==> src/rtl/fir.sv <==
// rtl/fir.sv - fixed-coefficient 8-tap direct-form FIR, one sample per clock
module fir #(
  parameter int N_TAPS = 8,
  parameter int DW = 32,
  parameter int CW = 16,
  parameter logic signed [CW-1:0] H0 = 1,
  parameter logic signed [CW-1:0] H1 = 2,
  parameter logic signed [CW-1:0] H2 = 3,
  parameter logic signed [CW-1:0] H3 = 4,
  parameter logic signed [CW-1:0] H4 = 4,
  parameter logic signed [CW-1:0] H5 = 3,
  parameter logic signed [CW-1:0] H6 = 2,
  parameter logic signed [CW-1:0] H7 = 1
) (
  input  logic [DW-1:0] x,
  output logic [DW-1:0] y,
  input  logic          clk,
  input  logic          rst_n
);

  localparam int PW = DW + CW;
  localparam int AW = DW + CW + 3;

  localparam logic signed [CW-1:0] COEF [8] = '{H0, H1, H2, H3, H4, H5, H6, H7};

  logic [DW-1:0] d [N_TAPS];
  logic [DW-1:0] tap [N_TAPS];
  logic signed [PW-1:0] prod [N_TAPS];
  logic signed [AW-1:0] acc;

  // tap[0] is the live input so the newest sample reaches y at its own edge
  always_comb begin
    tap[0] = x;
    for (int i = 1; i < N_TAPS; i++) begin
      tap[i] = d[i-1];
    end
  end

  always_comb begin
    acc = '0;
    for (int i = 0; i < N_TAPS; i++) begin
      prod[i] = $signed({{CW{tap[i][DW-1]}}, tap[i]}) *
                $signed({{DW{COEF[i][CW-1]}}, COEF[i]});
      acc = acc + $signed({{(AW-PW){prod[i][PW-1]}}, prod[i]});
    end
  end

  always_ff @(posedge clk or negedge rst_n) begin
    if (!rst_n) begin
      for (int i = 0; i < N_TAPS; i++) begin
        d[i] <= '0;
      end
      y <= '0;
    end else begin
      d[0] <= x;
      for (int i = 1; i < N_TAPS; i++) begin
        d[i] <= d[i-1];
      end
      y <= acc[DW-1:0];
    end
  end

endmodule

==> config.mk <==
export PLATFORM = ihp-sg13g2
export DESIGN_NAME = fir
export DESIGN_NICKNAME = d
export VERILOG_FILES = /design/src/rtl/fir.sv
export SDC_FILE = /design/constraint.sdc
export NUM_CORES = 1
export LEC_CHECK = 0
export ABC_AREA = 0
export BUFFER_PORTS_ARGS = -buffer_cell sg13g2_buf_2
export CORE_AREA = 24 24 268 368
export CTS_CLUSTER_DIAMETER = 100
export DETAILED_ROUTE_END_ITERATION = 7
export DIE_AREA = 0 0 292 392
export GPL_TIMING_DRIVEN = 0
export SYNTH_ARGS = -nofsm -noshare
export SYNTH_HDL_FRONTEND = slang
export SYNTH_SLANG_ARGS = --single-unit
==> constraint.sdc <==
create_clock -name clk -period 5.53 [get_ports clk]
set_input_delay 0.8295 -clock clk [delete_from_list [all_inputs] [get_ports clk]]
set_output_delay 0.8295 -clock clk [all_outputs]
set_load 0.005 [all_outputs]
==> results of run 1 <==
[power groups by stage]
stage	sequential (W)	clock, W	combinational, W
final	0.00297	0.00190	0.00494
after floorplan	0.00298	0	0.00391
after global placement	0.00302	0	0.00481
after CTS	0.00298	0.00193	0.00503
after detailed placement	0.00299	0	0.00493
after global routing	0.00299	0.00200	0.00558
[state kept, by name, summed over array words and instances (netlist names)]
signal,count
d,224
y,32
[logic make-up (layout without fill, tap and decap cells)]
| kind of cell | after synthesis | after routing | synth area share [%] |
|---|---|---|---|
| simple gates | 766 | 766 | 19.4 |
| xor+xnor | 533 | 533 | 23.6 |
| compound gates | 431 | 431 | 12.9 |
| flops | 256 | 256 | 38.2 |
| buf+inv | 187 | 374 | 4.97 |
| mux | 17 | 17 | 0.939 |
[placed cells by master (no fill, tap or decap), types with 50 or more instances in the layout]
master and count:
a21oi_1 169, nor2b_1 53, dfrbpq_1 256, a21o_1 55, nand3_1 54, buf_2 88
o21ai_1 167, xnor2_1 431, buf_16 50, nor2_1 243, nand2_1 194, xor2_1 102
inv_1 55, buf_1 154
[metrics by stage]
stage	total power, W	hold WS [ns]	setup slack, ns	cell area [um2]	util (%)
floorplan	0.00689	0.184	1.73	32800	-
global placement	0.00783	0.186	0.928	33400	40.3
detailed placement	0.00793	0.184	0.746	33900	40.9
CTS	0.00993	0.191	1.05	36200	43.6
global route	0.0106	0.194	0.690	36200	43.6
finish	0.00982	0.191	1.09	36200	43.6
[worst reg2reg max path: cells and delay by family, from the launching register on]
kind	cells	stage delay (ns)
and+or+nand+nor	9	1.23
AOI/OAI and AO/OA	9	1.12
buffers and inverters	8	0.92
xor gates and xnor gates	3	0.42
DFF	1	0.17
[routing by layer]
| metal | vias up | wire [um] | global-route usage (%) |
|---|---|---|---|
| Metal2 | 6317 | 31600 | 16.7 |
| Metal3 | 243 | 21500 | 8.85 |
| Metal1 | 7747 | - | - |
| Metal4 | 5 | 1270 | 0.0633 |
| Metal5 | - | 4 | 0 |
[cell type report]
| class | count | area [um2] | area share [%] |
|---|---|---|---|
| clock buffer | 50 | 2250 | 6.21 |
| timing repair buffer | 133 | 1080 | 2.99 |
| inverter | 52 | 283 | 0.782 |
| buffer | 135 | 1350 | 3.73 |
| clock inverter | 4 | 23.6 | 0.0652 |
| sequential | 256 | 12500 | 34.6 |
| multi-input combinational | 1747 | 18700 | 51.6 |
[worst max-delay path by stage]
stage,to,slack (ns),depth (start not counted)
floorplan,y[31],1.73,27
global placement,y[28],0.93,27
detailed placement,y[28],0.75,28
CTS,y[28],1.05,28
global route,y[28],0.69,28
finish,y[28],1.09,28
==> flow_metrics.py, run 1 <==
metrics = {
    "status": {
        "status": "finished, final reports clean",
    },
    "worst_hold_path": {
        "hold_start": "d[255]",
        "hold_end": "d[223]",
        "hp-class": "reg2reg",
        "whs_path_depth": 0,
    },
    "run": {
        "maxCapViolCount": 0,
    },
    "setup_path": {
        "critPathBufInv": 7,
        "endpoint_kind": "flop",
        "rrSetupSlack_ns": 1.47,
        "setup.worst_path.class": "in2reg",
        "r2r_cells": 29,
        "r2r_end": "y[28]",
        "cp_top_family": "simple AND/OR/NAND/NOR gates",
        "worstPathMaxFanout": 8,
        "startpoint_type": "primary input",
        "cp-startpoint": "x[1]",
        "max_stage_delay_ns": 0.40,
        "r2r-start": "d[192]",
        "slowest_stage": "nor4_1",
        "required_ns": 5.66,
        "critPathArrivalTime_ns": 4.57,
    },
    "synth": {
        "syn_inst": 2190,
        "synth_nets": 2224,
        "synth-warning-count": 1,
        "ys_ff_latch": 256,
        "ys.flop_type": "dfrbpq_1",
        "yosysUniqueCellTypes": 38,
        "synth.most_common_cell": "xnor2_1",
        "yosys.area.top_type_share_pct": 38.2,
        "ys_seq_area_share_pct": 38.2,
        "netlist_area_um2": 32800,
        "syn_avg_cell_area_um2": 15.0,
        "synth_common_cells": "431 x xnor2_1, 256 x dfrbpq_1, 243 x nor2_1",
        "synth.top_cells.by_area": "dfrbpq_1 38%, xnor2_1 19%, nor2_1 5.4%",
        "synth_area_leader_cell": "dfrbpq_1",
    },
    "global_route": {
        "grt_use_total_pct": 6.21,
        "antenna_found_initial": 0,
        "grt_first_pass_wirelength_um": 87700,
        "grt_pass1_vias": 14000,
        "overflow": 0,
        "grt_start_max_net_pins": 9,
    },
    "drt": {
        "viasPerCell": 6.02,
        "drc": 0,
        "ant_nets": 0,
        "initialDrtViolationCount": 731,
        "via_count": 14300,
        "dr.pass1.iters": 6,
        "wl_um": 54300,
        "wl_per_cell_um": 22.8,
    },
    "power_and_ir_drop": {
        "intPower_w": 0.00645,
        "power_density_nw_per_um2": 271,
        "peakVddDrop_mv": 8.03,
        "power_frac_seq_pct": 30.3,
        "p_switching_w": 0.00337,
        "clock_power_share_pct": 19.4,
        "switching_share_pct": 34.3,
        "pwr-share-comb_pct": 50.3,
        "p_leak_nw": 3140,
    },
    "place": {
        "place_hpwl_um": 42700,
        "port_buffers": 65,
        "place_inst": 2323,
        "gp_congestion": 0.480,
    },
    "timing": {
        "fin_skew_ns": 0.00450,
        "fin_setup_tns_ns": 0,
        "relSlewSlack_pct": 82.5,
        "finalSetupViolCount": 0,
        "period_share_pct": 80.2,
        "finalHoldViolations": 0,
        "drv_fanout": 0,
        "tightestPinTransition_ns": 0.440,
        "rsz0062_at_grt": "no",
        "final_max_slew_viol_count": 0,
        "fin_crit_ns": 4.44,
        "clock.fmax_ghz": 0.225,
    },
    "layout": {
        "nets": 2401,
        "diodes": 0,
        "fill_cells": 5019,
        "area_growth_pct": 10.2,
        "layout.cells.non_filler": 2377,
        "drive_above_1_share_pct": 7.53,
    },
    "cts": {
        "cts_repair_resize_count": 0,
        "numCtsBuffers": 42,
        "clk_pin_slew_ns": 0.02,
        "clockRootBuffer": "buf_16",
        "cts_hold_buf": 0,
        "clk_latency_ns": 0.27,
        "cts_setup_buffers": 0,
        "clock_sinks": 256,
        "cts_htree_levels": 3,
        "cts_tree": "done",
        "cts_buffer_depth": 3,
    },
    "die": {
        "die_y_um": 392,
        "start_util_pct": 39.6,
        "io_pins": 66,
        "rows": 90,
        "coreArea_um2": 83000,
        "tap_cells": 0,
        "fp.dieArea_um2": 114000,
        "die_w_um": 292,
    },
}
No activity file was read; power rests on OpenSTA's default activity.
==> run 2: changes to the inputs <==
Settings changed: ABC_AREA 0 to 1, CORE_AREA 24 24 268 368 to 24 24 255 349, DIE_AREA 0 0 292 392 to 0 0 279 373.
Clock period 5.53 ns to 4.5 ns, I/O delays scaled along.
==> flow_metrics.py, run 2 <==
metrics = {
    "synth": {
        "ys_ff_latch": 256,
        "syn_inst": 1916,
        "ys.flop_type": "dfrbpq_1",
        "synth-warning-count": 1,
        "synth_common_cells": "303 x nand2_1, 256 x dfrbpq_1, 254 x xor2_1",
        "synth_nets": 1950,
        "syn_avg_cell_area_um2": 15.3,
        "ys_seq_area_share_pct": 42.7,
        "yosys.area.top_type_share_pct": 42.7,
        "netlist_area_um2": 29400,
        "synth.top_cells.by_area": "dfrbpq_1 43%, xor2_1 13%, xnor2_1 10%",
        "yosysUniqueCellTypes": 30,
        "synth_area_leader_cell": "dfrbpq_1",
        "synth.most_common_cell": "nand2_1",
    },
    "setup_path": {
        "setup.worst_path.class": "in2reg",
        "cpMostUsedCell": "nand2_2",
        "r2r-start": "d[192]",
        "critPathArrivalTime_ns": 3.86,
        "startpoint_type": "primary input",
        "max_stage_delay_ns": 0.21,
        "worstPathMaxFanout": 3,
        "rrSetupSlack_ns": 0.95,
        "required_ns": 4.63,
        "r2r_end": "y[31]",
        "r2r_cells": 37,
        "slowest_stage": "xor2_1",
        "endpoint_kind": "flop",
    },
    "cts": {
        "cts_htree_levels": 3,
        "cts_buffer_depth": 3,
        "clk_pin_slew_ns": 0.02,
        "cts_hold_buf": 0,
        "clk_latency_ns": 0.26,
        "cts_tree": "done",
        "cts_setup_buffers": 0,
        "cts_repair_resize_count": 0,
        "clock_sinks": 256,
        "clockRootBuffer": "buf_16",
        "numCtsBuffers": 41,
    },
    "drt": {
        "dr.pass1.iters": 5,
        "via_count": 11400,
        "viasPerCell": 5.51,
        "metal4_length_um": 465,
        "wl_per_cell_um": 21.4,
        "drc": 0,
        "initialDrtViolationCount": 365,
        "ant_nets": 0,
        "metal3_length_um": 17700,
        "wl_um": 44300,
        "wl_metal2_um": 26200,
    },
    "timing": {
        "final_max_slew_viol_count": 0,
        "timing.hold.ws_ns": 0.191,
        "finalHoldViolations": 0,
        "tightestPinTransition_ns": 0.289,
        "rsz0062_at_grt": "no",
        "period_share_pct": 82.8,
        "setup_ws_ns": 0.773,
        "fin_setup_tns_ns": 0,
        "drv_fanout": 0,
        "relSlewSlack_pct": 88.5,
        "clock.fmax_ghz": 0.268,
        "fin_crit_ns": 3.73,
        "fin_skew_ns": 0.00715,
        "finalSetupViolCount": 0,
    },
    "layout": {
        "diodes": 0,
        "nets": 2102,
        "final_common_cell": "nand2_1",
        "top_register": "d",
        "fill_cells": 4429,
        "final_cell_mix": "303 x nand2_1, 256 x dfrbpq_1, 254 x xor2_1, 209 x xnor2_1, 126 x a21oi_1",
        "largest_reg_flops": 224,
        "final_core_util_pct": 43.4,
        "area_growth_pct": 9.42,
        "reg_top3": "d x224, y x32",
        "drive_above_1_share_pct": 9.92,
    },
    "place": {
        "gp_congestion": 0.464,
        "place_hpwl_um": 35600,
        "post-place-ws_ns": 0.489,
        "port_buffers": 65,
    },
    "status": {
        "status": "finished, final reports clean",
    },
    "worst_hold_path": {
        "whs_path_depth": 0,
        "hold_end": "d[127]",
        "hold_start": "d[159]",
        "hp-class": "reg2reg",
    },
    "global_route": {
        "grt_first_pass_wirelength_um": 71100,
        "grt_use_total_pct": 5.65,
        "antenna_found_initial": 0,
        "grt_pass1_vias": 11600,
        "overflow": 0,
        "grt_start_max_net_pins": 9,
    },
    "die": {
        "coreArea_um2": 74200,
        "start_util_pct": 39.6,
        "rows": 85,
        "fp.dieArea_um2": 104000,
        "tap_cells": 0,
        "die_y_um": 373,
        "die_w_um": 279,
        "io_pins": 66,
    },
    "run": {
        "maxCapViolCount": 0,
    },
}
run 2: layout make-up:
class	instances	area, um2	area share, %
Sequential cell	256	12500	39.0
Clock buffer	41	1860	5.78
Multi-Input combinational cell	1467	15500	48.2
Timing Repair Buffer	109	909	2.83
Inverter	130	733	2.28
Buffer	63	604	1.88
run 2: cell families (layout without fill, tap and decap cells):
logic type	Yosys count	after routing	share of synthesized area [%]
buffers and inverters	193	343	4.55
AND/OR/NAND/NOR	746	746	21.1
AO/OA/AOI/OAI	258	258	8.80
XOR/XNOR	463	463	22.9
flip-flops	256	256	42.7
run 2: routing by layer:
| metal | GRT usage, % | share of wire, % |
|---|---|---|
| Metal2 | 14.7 | 59 |
| Metal3 | 8.54 | 40 |
| Metal4 | 0 | 1.0 |
| Metal5 | 0 | 0.011 |
run 2: worst max-delay path, delay by kind of cell:
kind / cells / cell delay [ns]
xor gates and xnor gates: 11 / 1.71
and+or+nand+nor: 20 / 1.31
AOI/OAI and AO/OA: 1 / 0.13
buffers and inverters: 1 / 0.07
run 2: worst max path at each step:
| stage | depth (start not counted) | end | slack, ns | startpoint |
|---|---|---|---|---|
| 2_1_floorplan | 34 | y[31] | 1.08 | x[5] |
| 3_5_place_dp | 35 | y[31] | 0.49 | x[5] |
| 6_report | 33 | y[31] | 0.77 | x[6] |
| 4_1_cts | 35 | y[31] | 0.82 | x[5] |
| 5_1_grt | 45 | y[30] | 0.47 | x[3] |
| 3_3_place_gp | 1 | y[2] | 0.41 | rst_n |
run 2: stage by stage:
stage                     std cells  cell area [um2]
final                          2066            32200
after global routing           2066            32200
after CTS                      2066            32200
after detailed placement       2025            30300
after global placement         1981            30000
after floorplan                1916            29400
Power of run 2 is not shown: default switching activity piles up to over one toggle a cycle in this logic, so the estimate is an artifact.
